===== src/rtl/gen_burst_ctrl_if.sv =====
// rtl/gen_burst_ctrl_if.sv - configuration, generator and output-stream bundle for gen_burst_ctrl
interface gen_burst_ctrl_if #(
    parameter int DATA_SIZE = 32,
    parameter int LEN_W     = 8,
    parameter int CNT_W     = 8,
    parameter int GAP_W     = 8
);
    logic                     cfg_start;
    logic                     cfg_stop;
    logic [LEN_W-1:0]         cfg_len;
    logic [CNT_W-1:0]         cfg_bursts;
    logic [GAP_W-1:0]         cfg_gap;

    logic                     gen_enable;
    logic                     gen_tready;
    logic [DATA_SIZE-1:0]     gen_tdata;
    logic                     gen_tvalid;

    logic [DATA_SIZE-1:0]     m_axis_tdata;
    logic [DATA_SIZE/8-1:0]   m_axis_tstrb;
    logic                     m_axis_tvalid;
    logic                     m_axis_tlast;
    logic                     m_axis_tready;

    logic                     busy;
    logic                     done;
    logic [CNT_W-1:0]         burst_cnt;

    modport master (
        input  cfg_start, cfg_stop, cfg_len, cfg_bursts, cfg_gap,
        output gen_enable, gen_tready,
        input  gen_tdata, gen_tvalid,
        output m_axis_tdata, m_axis_tstrb, m_axis_tvalid, m_axis_tlast,
        input  m_axis_tready,
        output busy, done, burst_cnt
    );

    modport slave (
        output cfg_start, cfg_stop, cfg_len, cfg_bursts, cfg_gap,
        input  gen_enable, gen_tready,
        output gen_tdata, gen_tvalid,
        input  m_axis_tdata, m_axis_tstrb, m_axis_tvalid, m_axis_tlast,
        output m_axis_tready,
        input  busy, done, burst_cnt
    );
endinterface


===== src/rtl/gen_burst_ctrl.sv =====
// rtl/gen_burst_ctrl.sv - burst sequencer framing power-of-3 generator beats into fixed-length packets
module gen_burst_ctrl #(
    parameter int DATA_SIZE = 32,
    parameter int LEN_W     = 8,
    parameter int CNT_W     = 8,
    parameter int GAP_W     = 8
) (
    input  logic             aclk,
    input  logic             areset,
    gen_burst_ctrl_if.master bus
);
    typedef enum logic [1:0] {S_IDLE, S_ISSUE, S_FLUSH, S_GAP} state_t;

    state_t               state_q;
    logic [LEN_W-1:0]     len_q;
    logic [LEN_W-1:0]     issued_q;
    logic [LEN_W-1:0]     captured_q;
    logic [CNT_W-1:0]     bursts_q;
    logic [CNT_W-1:0]     burst_cnt_q;
    logic [GAP_W-1:0]     gap_q;
    logic [GAP_W-1:0]     gap_cnt_q;
    logic                 stop_q;
    logic                 done_q;
    logic                 inflight_q;
    logic [1:0]           occ_q;
    logic [DATA_SIZE-1:0] head_data_q;
    logic [DATA_SIZE-1:0] tail_data_q;
    logic                 head_last_q;
    logic                 tail_last_q;

    logic                 m_valid;
    logic                 pop;
    logic                 push;
    logic                 push_last;
    logic                 gen_en;
    logic [2:0]           credit;
    logic [2:0]           credit_limit;

    assign m_valid   = (occ_q != 2'd0);
    assign pop       = m_valid && bus.m_axis_tready;
    assign push      = bus.gen_tvalid && inflight_q;
    assign push_last = (captured_q == len_q - LEN_W'(1));

    // Request enable stays combinational on the downstream pop so a
    // 2-entry buffer still sustains one beat per cycle under full ready.
    assign credit       = 3'(occ_q) + 3'(inflight_q);
    assign credit_limit = pop ? 3'd3 : 3'd2;
    assign gen_en       = (state_q == S_ISSUE) && (credit < credit_limit);

    assign bus.gen_enable    = gen_en;
    assign bus.gen_tready    = gen_en;
    assign bus.m_axis_tvalid = m_valid;
    assign bus.m_axis_tdata  = head_data_q;
    assign bus.m_axis_tlast  = head_last_q && m_valid;
    assign bus.m_axis_tstrb  = {(DATA_SIZE/8){m_valid}};
    assign bus.busy          = (state_q != S_IDLE);
    assign bus.done          = done_q;
    assign bus.burst_cnt     = burst_cnt_q;

    always_ff @(posedge aclk or posedge areset) begin
        if (areset) begin
            inflight_q  <= 1'b0;
            occ_q       <= 2'd0;
            head_data_q <= '0;
            tail_data_q <= '0;
            head_last_q <= 1'b0;
            tail_last_q <= 1'b0;
        end else begin
            inflight_q <= gen_en;
            unique case ({push, pop})
                2'b10: begin
                    if (occ_q == 2'd0) begin
                        head_data_q <= bus.gen_tdata;
                        head_last_q <= push_last;
                    end else begin
                        tail_data_q <= bus.gen_tdata;
                        tail_last_q <= push_last;
                    end
                    occ_q <= occ_q + 2'd1;
                end
                2'b01: begin
                    head_data_q <= tail_data_q;
                    head_last_q <= tail_last_q;
                    occ_q       <= occ_q - 2'd1;
                end
                2'b11: begin
                    if (occ_q == 2'd1) begin
                        head_data_q <= bus.gen_tdata;
                        head_last_q <= push_last;
                    end else begin
                        head_data_q <= tail_data_q;
                        head_last_q <= tail_last_q;
                        tail_data_q <= bus.gen_tdata;
                        tail_last_q <= push_last;
                    end
                end
                default: ;
            endcase
        end
    end

    always_ff @(posedge aclk or posedge areset) begin
        if (areset) begin
            state_q     <= S_IDLE;
            len_q       <= '0;
            bursts_q    <= '0;
            gap_q       <= '0;
            issued_q    <= '0;
            captured_q  <= '0;
            gap_cnt_q   <= '0;
            burst_cnt_q <= '0;
            stop_q      <= 1'b0;
            done_q      <= 1'b0;
        end else begin
            done_q <= 1'b0;
            if (push) begin
                captured_q <= captured_q + LEN_W'(1);
            end
            if ((state_q != S_IDLE) && bus.cfg_stop) begin
                stop_q <= 1'b1;
            end
            unique case (state_q)
                S_IDLE: begin
                    if (bus.cfg_start && (bus.cfg_len != '0)) begin
                        len_q       <= bus.cfg_len;
                        bursts_q    <= bus.cfg_bursts;
                        gap_q       <= bus.cfg_gap;
                        burst_cnt_q <= '0;
                        stop_q      <= 1'b0;
                        issued_q    <= '0;
                        captured_q  <= '0;
                        state_q     <= S_ISSUE;
                    end
                end
                S_ISSUE: begin
                    if (gen_en) begin
                        issued_q <= issued_q + LEN_W'(1);
                        if (issued_q == len_q - LEN_W'(1)) begin
                            state_q <= S_FLUSH;
                        end
                    end
                end
                S_FLUSH: begin
                    if (pop && head_last_q) begin
                        burst_cnt_q <= burst_cnt_q + CNT_W'(1);
                        issued_q    <= '0;
                        captured_q  <= '0;
                        // A stop arriving on the closing handshake itself still ends here.
                        if (((bursts_q != '0) && (burst_cnt_q + CNT_W'(1) == bursts_q))
                            || stop_q || bus.cfg_stop) begin
                            state_q <= S_IDLE;
                            done_q  <= 1'b1;
                        end else if (gap_q != '0) begin
                            gap_cnt_q <= '0;
                            state_q   <= S_GAP;
                        end else begin
                            state_q <= S_ISSUE;
                        end
                    end
                end
                S_GAP: begin
                    if (gap_cnt_q == gap_q - GAP_W'(1)) begin
                        state_q <= S_ISSUE;
                    end else begin
                        gap_cnt_q <= gap_cnt_q + GAP_W'(1);
                    end
                end
                default: state_q <= S_IDLE;
            endcase
        end
    end
endmodule


===== src/flat_wrapper.sv =====
// flat-port wrapper written by rule: the top's interface ports become plain ports
module gen_burst_ctrl_flat 
#(
    parameter int DATA_SIZE = 32,
    parameter int LEN_W     = 8,
    parameter int CNT_W     = 8,
    parameter int GAP_W     = 8
)
  (aclk, areset, bus_cfg_start, bus_cfg_stop, bus_cfg_len, bus_cfg_bursts, bus_cfg_gap, bus_gen_enable, bus_gen_tready, bus_gen_tdata, bus_gen_tvalid, bus_m_axis_tdata, bus_m_axis_tstrb, bus_m_axis_tvalid, bus_m_axis_tlast, bus_m_axis_tready, bus_busy, bus_done, bus_burst_cnt);
  gen_burst_ctrl_if #(.DATA_SIZE(DATA_SIZE), .LEN_W(LEN_W), .CNT_W(CNT_W), .GAP_W(GAP_W)) bus_i ();
  input  logic aclk;
  input  logic areset;
  input wire logic [$bits(bus_i.cfg_start)-1:0] bus_cfg_start;
  input wire logic [$bits(bus_i.cfg_stop)-1:0] bus_cfg_stop;
  input wire logic [$bits(bus_i.cfg_len)-1:0] bus_cfg_len;
  input wire logic [$bits(bus_i.cfg_bursts)-1:0] bus_cfg_bursts;
  input wire logic [$bits(bus_i.cfg_gap)-1:0] bus_cfg_gap;
  output wire logic [$bits(bus_i.gen_enable)-1:0] bus_gen_enable;
  output wire logic [$bits(bus_i.gen_tready)-1:0] bus_gen_tready;
  input wire logic [$bits(bus_i.gen_tdata)-1:0] bus_gen_tdata;
  input wire logic [$bits(bus_i.gen_tvalid)-1:0] bus_gen_tvalid;
  output wire logic [$bits(bus_i.m_axis_tdata)-1:0] bus_m_axis_tdata;
  output wire logic [$bits(bus_i.m_axis_tstrb)-1:0] bus_m_axis_tstrb;
  output wire logic [$bits(bus_i.m_axis_tvalid)-1:0] bus_m_axis_tvalid;
  output wire logic [$bits(bus_i.m_axis_tlast)-1:0] bus_m_axis_tlast;
  input wire logic [$bits(bus_i.m_axis_tready)-1:0] bus_m_axis_tready;
  output wire logic [$bits(bus_i.busy)-1:0] bus_busy;
  output wire logic [$bits(bus_i.done)-1:0] bus_done;
  output wire logic [$bits(bus_i.burst_cnt)-1:0] bus_burst_cnt;
  assign bus_i.cfg_start = bus_cfg_start;
  assign bus_i.cfg_stop = bus_cfg_stop;
  assign bus_i.cfg_len = bus_cfg_len;
  assign bus_i.cfg_bursts = bus_cfg_bursts;
  assign bus_i.cfg_gap = bus_cfg_gap;
  assign bus_gen_enable = bus_i.gen_enable;
  assign bus_gen_tready = bus_i.gen_tready;
  assign bus_i.gen_tdata = bus_gen_tdata;
  assign bus_i.gen_tvalid = bus_gen_tvalid;
  assign bus_m_axis_tdata = bus_i.m_axis_tdata;
  assign bus_m_axis_tstrb = bus_i.m_axis_tstrb;
  assign bus_m_axis_tvalid = bus_i.m_axis_tvalid;
  assign bus_m_axis_tlast = bus_i.m_axis_tlast;
  assign bus_i.m_axis_tready = bus_m_axis_tready;
  assign bus_busy = bus_i.busy;
  assign bus_done = bus_i.done;
  assign bus_burst_cnt = bus_i.burst_cnt;
  gen_burst_ctrl #(.DATA_SIZE(DATA_SIZE), .LEN_W(LEN_W), .CNT_W(CNT_W), .GAP_W(GAP_W)) u_core (.aclk(aclk), .areset(areset), .bus(bus_i));
endmodule

===== config.mk =====
export PLATFORM = ihp-sg13g2
export DESIGN_NAME = gen_burst_ctrl_flat
export DESIGN_NICKNAME = d
export VERILOG_FILES = /design/src/rtl/gen_burst_ctrl_if.sv /design/src/rtl/gen_burst_ctrl.sv /design/src/flat_wrapper.sv
export SDC_FILE = /design/constraint.sdc
export NUM_CORES = 1
export LEC_CHECK = 0
export ABC_AREA = 1
export BUFFER_PORTS_ARGS = -buffer_cell sg13g2_buf_2
export CAP_MARGIN = 20
export CELL_PAD_IN_SITES_DETAIL_PLACEMENT = 1
export CELL_PAD_IN_SITES_GLOBAL_PLACEMENT = 1
export CORE_ASPECT_RATIO = 0.9
export CORE_MARGIN = 17
export CORE_UTILIZATION = 49
export CTS_BUF_LIST = sg13g2_buf_8
export DETAILED_ROUTE_END_ITERATION = 12
export PLACE_DENSITY = 0.95
export SLEW_MARGIN = 10
export SYNTH_ARGS = -nofsm -noshare
export SYNTH_HDL_FRONTEND = slang
export SYNTH_SLANG_ARGS = --single-unit

===== constraint.sdc =====
create_clock -name aclk -period 7.95 [get_ports aclk]
set_clock_uncertainty 0.05 [all_clocks]
set_input_delay 1.9875 -clock aclk [delete_from_list [all_inputs] [get_ports aclk]]
set_output_delay 1.9875 -clock aclk [all_outputs]
set_load 0.1 [all_outputs]

## Word level (Yosys, flattened, before mapping)

Index checks and enable logic that the tools add are counted.

| word-level totals | value |
|---|---|
| word-level logic and storage cells | 121 |
| register bits after elaboration | 129 |
| output and inout bits | 50 |
| input bits | 62 |

| operators by class | value |
|---|---|
| equality and inequality tests | 22 |
| muxes and demuxes | 43 |
| add/sub/neg operators | 9 |
| reduce and logical (&&, ||, !) cells | 30 |
| magnitude comparators | 1 |

Operators with widths:

| operator | number |
|---|---|
| 32-bit two-way mux | 4 |
| 32-bit case mux with 3 select lines | 1 |
| 8-bit two-way mux | 11 |
| 32-bit case mux with 2 select lines | 1 |
| 8-bit case mux with 2 select lines | 3 |
| 8-bit by 1-bit adder with 8-bit output, second input constant | 4 |
| 8-bit == test | 4 |
| 8-bit case mux with 3 select lines | 1 |
| 8-bit nonzero test | 3 |
| 8-bit by 1-bit subtractor with 8-bit output, second input constant | 2 |
| 2-bit two-way mux | 7 |
| 2-bit by 1-bit inequality test with 1-bit output, second input constant | 6 |
| 2-bit nonzero test | 6 |
| 1-bit two-way mux | 11 |
| 2-bit inequality test, second input constant | 5 |
| 5-bit AND reduction | 2 |
| 2-bit == test, second input constant | 4 |
| 1-bit logical AND | 8 |
| 2-bit case mux with 4 select lines | 1 |
| 2-bit by 1-bit == test with 1-bit output, second input constant | 3 |
| 3-bit AND reduction | 2 |
| 3-bit nonzero test | 2 |
| 2-bit zero test | 2 |
| 2-bit case mux with 2 select lines | 1 |
| 9 further kinds | 11 |

## Depth between registers and ports, before layout

Gate-level depths: netlist (run 1).

| depth | value |
|---|---|
| depth after elaboration | 8 |
| depth in mapped cells | 15 |
| gate-level depth less buffers | 14 |

## Worst setup path before layout (run 1)

OpenSTA, ideal clock, no wires.

| timing | value |
|---|---|
| kind | input to output |
| from | input port bus_m_axis_tready |
| to | output port bus_gen_tready |
| data arrival time | 2,933 ps |
| buffers on the path | 1 |
| data required time | 5,912 ps |
| cell stages on the path | 4 |
| slack | 2,980 ps |
| cells stage by stage | nand2_1 a21oi_1 and2_1 buf_1 |

| between the ends | value |
|---|---|
| cells in the longest elaborated chain, start to end | 4 |

Ends and longest elaborated chain:

| element | RTL line | text |
|---|---|---|
| from (decl) | flat_wrapper.sv:26 | `input wire logic [$bits(bus_i.m_axis_tready)-1:0] bus_m_axis_tready;` |
| 1-bit logical AND | gen_burst_ctrl.sv:40 | `assign pop = m_valid && bus.m_axis_tready;` |
| 1-bit two-way mux | gen_burst_ctrl.sv:47 | `assign credit_limit = pop ? 3'd3 : 3'd2;` |
| 3-bit less-than comparator | gen_burst_ctrl.sv:48 | `assign gen_en = (state_q == S_ISSUE) && (credit < credit_limit);` |
| 1-bit logical AND | gen_burst_ctrl.sv:48 |  |
| to (decl) | flat_wrapper.sv:19 | `output wire logic [$bits(bus_i.gen_tready)-1:0] bus_gen_tready;` |

Every way passes these cells.

## Worst setup path after layout (run 1)

Ends and elaborated chain as after synthesis.

==> results.cfg, run 1 <==
[clock_network]
root_buffer = buf_8
cts_hold_buf = 0
cts_setup_buffers = 0
htreeDepth = 5
clk_pin_slew_worst_paths_ps = 20
cts_sinks = 129
cts_tree = done
clock_path_buffers = 3
numCtsBuffers = 49
clk_latency_ps = 300
ctsResizeCount = 0

[grt]
track_usage_pct = 10.5
grt_overflow_total = 0
grt_max_degree = 17
grt_pass1_wl_mm = 43.2
grt_pass1_vias = 5828
antenna_found_initial = 0

[power_and_ir_drop]
p_leak_nw = 573
power_w = 0.00305
peakVddDrop_v = 0.00230
powerDensity_mw_per_mm2 = 219

[finish]
drive_above_1_share_pct = 18.3
layout_commonest_cell = dfrbpq_1
final_cell_mix = dfrbpq_1, nand2_1, buf_2
synthToLayoutAreaGrowth_pct = 19.5
final_util_pct = 59.9
n_fill_cell = 1537
nets = 979
antenna_cells = 0

[drt]
detail_route.wl_per_cell_um = 30.3
routed_wl_mm = 27.8
metal3RoutedLength_mm = 10.0
post_drt_via_cell_ratio = 6.37
drt_first_iter_violations = 432
antenna_left = 0
drc = 0
metal2Wirelength_mm = 16.8
vias = 5831
metal4_length_um = 927
first_pass_iters = 4

[timing]
setup_viol = 0
hold_viol = 0
max_slew_margin_pct = 88.1
fmax_ghz = 0.209
worst_slew_pin_slew_ps = 299
tns_ps = 0
drv_fanout = 1
slew_violations = 0
period_minus_slack_ps = 4770
rsz0062_at_grt = no
fin_crit_sh_pct = 60.1

[worst_setup_path]
r2r_end = u_core.issued_q[1]
crit_arrival_ps = 2740
reg2reg_slack_ps = 5820
r2r-start = u_core.state_q[0]
cp_data_required_time_ps = 5910
cp-start-kind = input pin
reg2reg_depth = 14
critPathMaxFanout = 6
path_class = in -> out
end_kind = output port

[worst_hold_path]
min-delay-start = u_core.tail_data_q[22]
whs_endpoint = u_core.tail_data_q[22]
holdPathStages = 2
hp-class = reg -> reg

[synth]
syn_nets = 795
ys_types = 27
synth-seq-area-share_pct = 54.1
synth.cell_area_mm2 = 0.0117
synth-main-ff-cell = dfrbpq_1
syn_inst = 733
syn_area_per_cell_um2 = 15.9
yosys_warnings = 1
synth-seq-cells = 129

[placed_design]
dp_hpwl_mm = 19.1
port_buffers = 111
gp_congestion = 0.482

[die]
fp.dieW_um = 197
die_area_mm2 = 0.0355
nWellTaps = 0
fp-row-count = 38
start_util_pct = 50.1
core_mm2 = 0.0233
die_h_um = 180
io_pins = 112

[outcome]
status = finished with violations
violations = max-fanout violations

[run]
maxCapViolations = 0
## sequential cells by signal, summed over array words and instances (netlist names), 2 cells and up
name and flops:
u_core.occ_q 2, u_core.len_q 8, u_core.issued_q 8, u_core.state_q 2, u_core.bursts_q 8, u_core.bus.m_axis_tdata 32, u_core.gap_cnt_q 8, u_core.captured_q 8
u_core.gap_q 8, u_core.tail_data_q 32, u_core.bus.burst_cnt 8
## synthesized netlist by cell type, drive strengths merged, types with 20 or more instances
| master | count | area [um2] |
|---|---|---|
| dfrbpq | 129 | 6320 |
| nand2 | 129 | 958 |
| inv | 106 | 577 |
| a21oi | 70 | 635 |
| nor2 | 62 | 454 |
| xnor2 | 36 | 523 |
| a22oi | 34 | 369 |
| buf | 33 | 294 |
| o21ai | 30 | 272 |
| mux2 | 29 | 526 |
| nand3 | 27 | 245 |
| nor3 | 20 | 189 |
## routing by layer
metal / up-vias / GRT usage, % / share of wire [%]
Metal2: 2787 / 30.7 / 61
Metal4: 2 / 0 / 3.3
Metal1: 2872 / - / -
Metal3: 170 / 13.3 / 36
Metal5: - / 0 / 0.011
## worst max-delay path: stages
cell and delay (ps):
buf_2 110, nand2_1 110, a21oi_1 90, and2_1 180, buf_2 260
## metrics by stage
| stage | setup WS (ps) | cells | area, um2 | hold WS [ps] |
|---|---|---|---|---|
| final | 3180 | 916 | 13900 | 238 |
| after global routing | 3130 | 916 | 13900 | 265 |
| after CTS | 3170 | 916 | 13900 | 244 |
| after detailed placement | 3190 | 866 | 12800 | 236 |
| after global placement | 3230 | 866 | 12800 | 223 |
| after floorplan | 2980 | 733 | 11700 | 211 |
## power breakdown
group	internal [W]	switching, W	total [W]
Sequential	0.00123	0.000113	0.00134
Clock	0.000450	0.000225	0.000676
Combinational	0.000277	0.000759	0.00104
Total	0.00195	0.00110	0.00305
## how the worst max path moves through the flow
stage	startpoint	end	slack [ps]
6_report	bus_m_axis_tready	bus_gen_tready	3180
5_1_grt	bus_m_axis_tready	bus_gen_tready	3130
4_1_cts	bus_m_axis_tready	bus_gen_tready	3170
3_5_place_dp	bus_m_axis_tready	bus_gen_tready	3190
3_3_place_gp	bus_m_axis_tready	bus_gen_tready	3230
2_1_floorplan	bus_m_axis_tready	bus_gen_tready	2980
## cells by family (layout without fill, tap and decap cells)
logic type / after synthesis / count (layout) / share of synthesized area [%]
buffers and inverters: 139 / 322 / 7.46
and+or+nand+nor: 259 / 259 / 17.7
DFF: 129 / 129 / 54.1
AOI/OAI and AO/OA: 138 / 138 / 11.4
xor gates and xnor gates: 39 / 39 / 4.85
muxes: 29 / 29 / 4.51
## layout make-up
class	count	area (um2)	share of cell area, %
Sequential cell	129	6320	45.3
Clock buffer	49	1160	8.29
Timing Repair Buffer	166	1410	10.1
Inverter	106	577	4.14
Multi-Input combinational cell	465	4490	32.2
Clock inverter	1	5.44	0.0390
(Power assumes the default switching activity.)
==> inputs of run 2 (changes only) <==
Settings changed: ABC_AREA 1 to 0, CORE_UTILIZATION 49 to 47.
Clock period 7.95 ns to 4.8 ns, I/O delays scaled along.
==> results.cfg, run 2 <==
[outcome]
status = finished with violations
violations = max-fanout violations

[timing]
worst_slew_pin_slew_ps = 436
period_minus_slack_ps = 3280
rsz0062_at_grt = no
drv_fanout = 1
tns_ps = 0
slew_violations = 0
hold_viol = 0
fmax_ghz = 0.304
setup_viol = 0
max_slew_margin_pct = 82.6
fin_crit_sh_pct = 68.4
worst_slack_ps = 1520

[synth]
yosys_warnings = 1
synth-seq-cells = 129
syn_area_per_cell_um2 = 17.8
yosysTopAreaCell = dfrbpq_1
post-synth-top-area-fraction_pct = 52.7
synth_commonest_cells = dfrbpq_1, a21oi_1, nor2_1
syn_nets = 736
synth.area.top_cells = dfrbpq_1, mux2_1, a21oi_1
synth.cell_area_mm2 = 0.0120
yosysMostFrequentCell = dfrbpq_1
synth-main-ff-cell = dfrbpq_1
ys_types = 32
syn_inst = 674
synth-seq-area-share_pct = 52.7

[clock_network]
numCtsBuffers = 49
ctsResizeCount = 0
cts_tree = done
cts_hold_buf = 0
root_buffer = buf_8
cts_setup_buffers = 0
clk_pin_slew_worst_paths_ps = 20
cts_sinks = 129
clock_path_buffers = 3
clk_latency_ps = 300
htreeDepth = 5

[placed_design]
port_buffers = 111
place_ws_ps = 1520
placed_cell_area_mm2 = 0.0129
dp_hpwl_mm = 18.4
gp_congestion = 0.532

[power_and_ir_drop]
switching_share_pct = 33.1
pwr-share-clk_pct = 22.2
power.switching_w = 0.00165
peakVddDrop_v = 0.00303
pwr-share-comb_pct = 32.0
p_leak_nw = 673
powerDensity_mw_per_mm2 = 354
sequentialPowerShare_pct = 45.8
internal-power_w = 0.00334

[worst_setup_path]
path_class = in -> out
r2r-start = u_core.occ_q[1]
cp_data_required_time_ps = 3550
reg2reg_slack_ps = 2880
critPathMaxFanout = 6
reg2reg_depth = 9
cp-start-kind = input pin
crit_start = bus_m_axis_tready
crit_arrival_ps = 2030
r2r_end = u_core.bus.m_axis_tdata[1]
end_kind = output port
timing.critical_path.to = bus_gen_tready

[die]
start_util_pct = 48.4
die_area_mm2 = 0.0376
die_h_um = 186
nWellTaps = 0
core_mm2 = 0.0248
fp.dieW_um = 202
io_pins = 112
fp-row-count = 39

[drt]
first_pass_iters = 4
drc = 0
routed_wl_mm = 24.7
detail_route.wl_per_cell_um = 29.5
drt_first_iter_violations = 366
post_drt_via_cell_ratio = 6.25
antenna_left = 0
vias = 5240

[finish]
n_fill_cell = 1618
nets = 901
antenna_cells = 0
fin_area_mm2 = 0.0141
drive_above_1_share_pct = 19.5
final_cell_mix = dfrbpq_1, buf_2, a21oi_1
layout_commonest_cell = dfrbpq_1
ff_latch_area_mm2 = 0.00632
synthToLayoutAreaGrowth_pct = 17.5
multi_input_area_mm2 = 0.00511

[grt]
grt_pass1_wl_mm = 39.0
grt_overflow_total = 0
grt_pass1_vias = 5583
antenna_found_initial = 0
track_usage_pct = 9.00
grt_max_degree = 17

[run]
maxCapViolations = 0

[worst_hold_path]
hp-class = reg -> reg
run 2: changes by cell type after synthesis, sizes merged, moves of 22 or more:
cell / previous run / this run
mux2: 29 / 67
nor2b: 3 / 53
inv: 106 / 14
a22oi: 34 / 3
nand2: 129 / 26
a21oi: 70 / 93
buf: 33 / 55
run 2: logic make-up after synthesis:
group                  synth area share (%)
AO/OA/AOI/OAI                          10.5
XOR/XNOR                               4.72
buffers and inverters                  4.73
flip-flops                             52.7
multiplexers                           10.1
AND/OR/NAND/NOR                        17.2
run 2: layout make-up:
cell class                 count  area share [%]
clock buffer                  49            8.20
clock inverter                 1          0.0386
inverter                      14           0.541
multi-input combinational    476            36.3
sequential                   129            44.8
timing repair buffer         169            10.1
run 2: how the worst min path moves through the flow:
stage,startpoint,end,slack (ps),depth (start not counted)
2_1_floorplan,u_core.stop_q,u_core.stop_q,210,2
3_3_place_gp,u_core.stop_q,u_core.stop_q,230,2
3_5_place_dp,u_core.bus.burst_cnt[1],u_core.bus.burst_cnt[1],230,2
4_1_cts,u_core.bus.burst_cnt[1],u_core.bus.burst_cnt[1],240,2
5_1_grt,u_core.bus.m_axis_tdata[23],u_core.bus.m_axis_tdata[23],260,2
6_report,u_core.bus.burst_cnt[1],u_core.bus.burst_cnt[1],240,2
run 2: critical path, cell delays in order:
cell	delay, ps
buf_2	80
inv_1	60
a21oi_1	70
o21ai_1	250
inv_1	140
buf_2	230
run 2: layer usage:
metal / up-vias / share of wire (%) / global-route usage (%) / routed length (um)
Metal3: 86 / 42 / 13.3 / 10500
Metal4: 2 / 2.6 / 0.403 / 639
Metal2: 2423 / 55 / 23.8 / 13600
Metal5: - / 0.077 / 0 / 19
Metal1: 2729 / - / - / -
run 2: power groups by stage:
stage          sequential [W]  clock, W  combinational, W
6_report              0.00229   0.00110           0.00160
5_1_grt               0.00233   0.00117           0.00171
4_1_cts               0.00229   0.00111           0.00160
3_5_place_dp          0.00229         0           0.00158
3_3_place_gp          0.00228         0           0.00153
2_1_floorplan         0.00267         0          0.000859
run 2: metrics by stage:
stage               power, W  hold WS, ps  util [%]  std cells
floorplan            0.00353          211         -        674
global placement     0.00380          228      52.2        788
detailed placement   0.00388          235      52.2        788
CTS                  0.00500          242      56.9        838
global route         0.00520          264      56.9        838
finish               0.00499          244      56.9        838
==> inputs of run 3 (changes only) <==
Clock period 4.8 ns to 3.4 ns, I/O delays scaled along.
==> results.cfg, run 3 (same netlist as run 2, synthesis figures left out) <==
[outcome]
status = finished with violations
violations = max-fanout violations

[finish]
drive_above_1_share_pct = 19.6
final_util_pct = 57.0
nets = 903
final_cell_mix = dfrbpq_1, buf_2, a21oi_1
antenna_cells = 0
layout_commonest_cell = dfrbpq_1
synthToLayoutAreaGrowth_pct = 17.7
n_fill_cell = 1606

[die]
io_pins = 112
fp.dieW_um = 202
start_util_pct = 48.4
die_area_mm2 = 0.0376
core_mm2 = 0.0248
nWellTaps = 0
fp-row-count = 39
die_h_um = 186

[drt]
drc = 0
routed_wl_mm = 24.8
metal3RoutedLength_mm = 10.4
detail_route.wl_per_cell_um = 29.5
metal4_length_um = 219
first_pass_iters = 7
drt_first_iter_violations = 259
post_drt_via_cell_ratio = 6.21
antenna_left = 0
metal2Wirelength_mm = 14.2
vias = 5213

[timing]
hold_viol = 0
max_slew_margin_pct = 81.6
tns_ps = 0
worst_slew_pin_slew_ps = 461
slew_violations = 0
fmax_ghz = 0.391
rsz0062_at_grt = no
drv_fanout = 1
period_minus_slack_ps = 2550
worst_slack_ps = 846
fin_crit_sh_pct = 75.1
setup_viol = 0

[grt]
track_usage_pct = 8.91
grt_pass1_wl_mm = 39.0
grt_overflow_total = 0
grt_max_degree = 17
grt_pass1_vias = 5581
antenna_found_initial = 0

[worst_setup_path]
cp_data_required_time_ps = 2500
r2r-start = u_core.bus.burst_cnt[2]
end_kind = output port
cp-start-kind = input pin
reg2reg_depth = 7
reg2reg_slack_ps = 1570
critPathMaxFanout = 6
r2r_end = u_core.gap_cnt_q[0]
crit_arrival_ps = 1650
path_class = in -> out

[clock_network]
clk_pin_slew_worst_paths_ps = 20
cts_setup_buffers = 0
htreeDepth = 5
numCtsBuffers = 49
clk_latency_ps = 300
root_buffer = buf_8
clock_path_buffers = 3
cts_sinks = 129
cts_hold_buf = 0
cts_tree = done
ctsResizeCount = 0

[placed_design]
port_buffers = 111
place_ws_ps = 835
gp_congestion = 0.527
dp_hpwl_mm = 18.2

[worst_hold_path]
holdPathStages = 2
min-delay-start = u_core.stop_q
whs_endpoint = u_core.stop_q
hp-class = reg -> reg

[power_and_ir_drop]
powerDensity_mw_per_mm2 = 500
p_leak_nw = 672
peakVddDrop_v = 0.00858

[run]
maxCapViolations = 0
## run 3: cell count changes in the layout (fill, tap and decap cells not counted), sizes merged
cell  before  now
buf      218  220
## run 3: metal layers
metal   vias to the layer above  global-route usage [%]  part of all wire [%]
Metal2                     2425                    23.9                    57
Metal3                       53                    13.2                    42
Metal4                        2                       0                  0.88
Metal5                        -                       0                 0.032
Metal1                     2733                       -                     -
## run 3: cell type report
class	instances	area [um2]	area share, %
clock buffers	49	1160	8.19
clock inverters	1	5.44	0.0386
inverters	14	76.2	0.540
multi-input cells	476	5110	36.2
flip-flops and latches	129	6320	44.8
repair buffers	171	1450	10.3
## run 3: power by group
part	internal [W]	switching, W
registers	0.00291	0.000322
clock network	0.00105	0.000514
logic	0.000754	0.00150
total	0.00471	0.00234
## run 3: worst max-delay path, cell delays in order
cell and delay, ps:
buf_2 90, nand2b_1 50, a21oi_1 60, o21ai_1 250, inv_1 130, buf_2 220
## run 3: how the worst max path moves through the flow
stage / start / endpoint
floorplan: areset / u_core.bursts_q[0]
global placement: bus_m_axis_tready / bus_gen_enable
detailed placement: bus_m_axis_tready / bus_gen_enable
CTS: bus_m_axis_tready / bus_gen_enable
global route: bus_m_axis_tready / bus_gen_enable
finish: bus_m_axis_tready / bus_gen_enable
## run 3: stage by stage
| step | power, W | instances | area [um2] | hold WS, ps |
|---|---|---|---|---|
| finish | 0.00706 | 840 | 14100 | 239 |
| global route | 0.00736 | 840 | 14100 | 263 |
| CTS | 0.00707 | 840 | 14100 | 242 |
| detailed placement | 0.00547 | 790 | 13000 | 234 |
| global placement | 0.00538 | 790 | 13000 | 224 |
| floorplan | 0.00498 | 674 | 12000 | 211 |
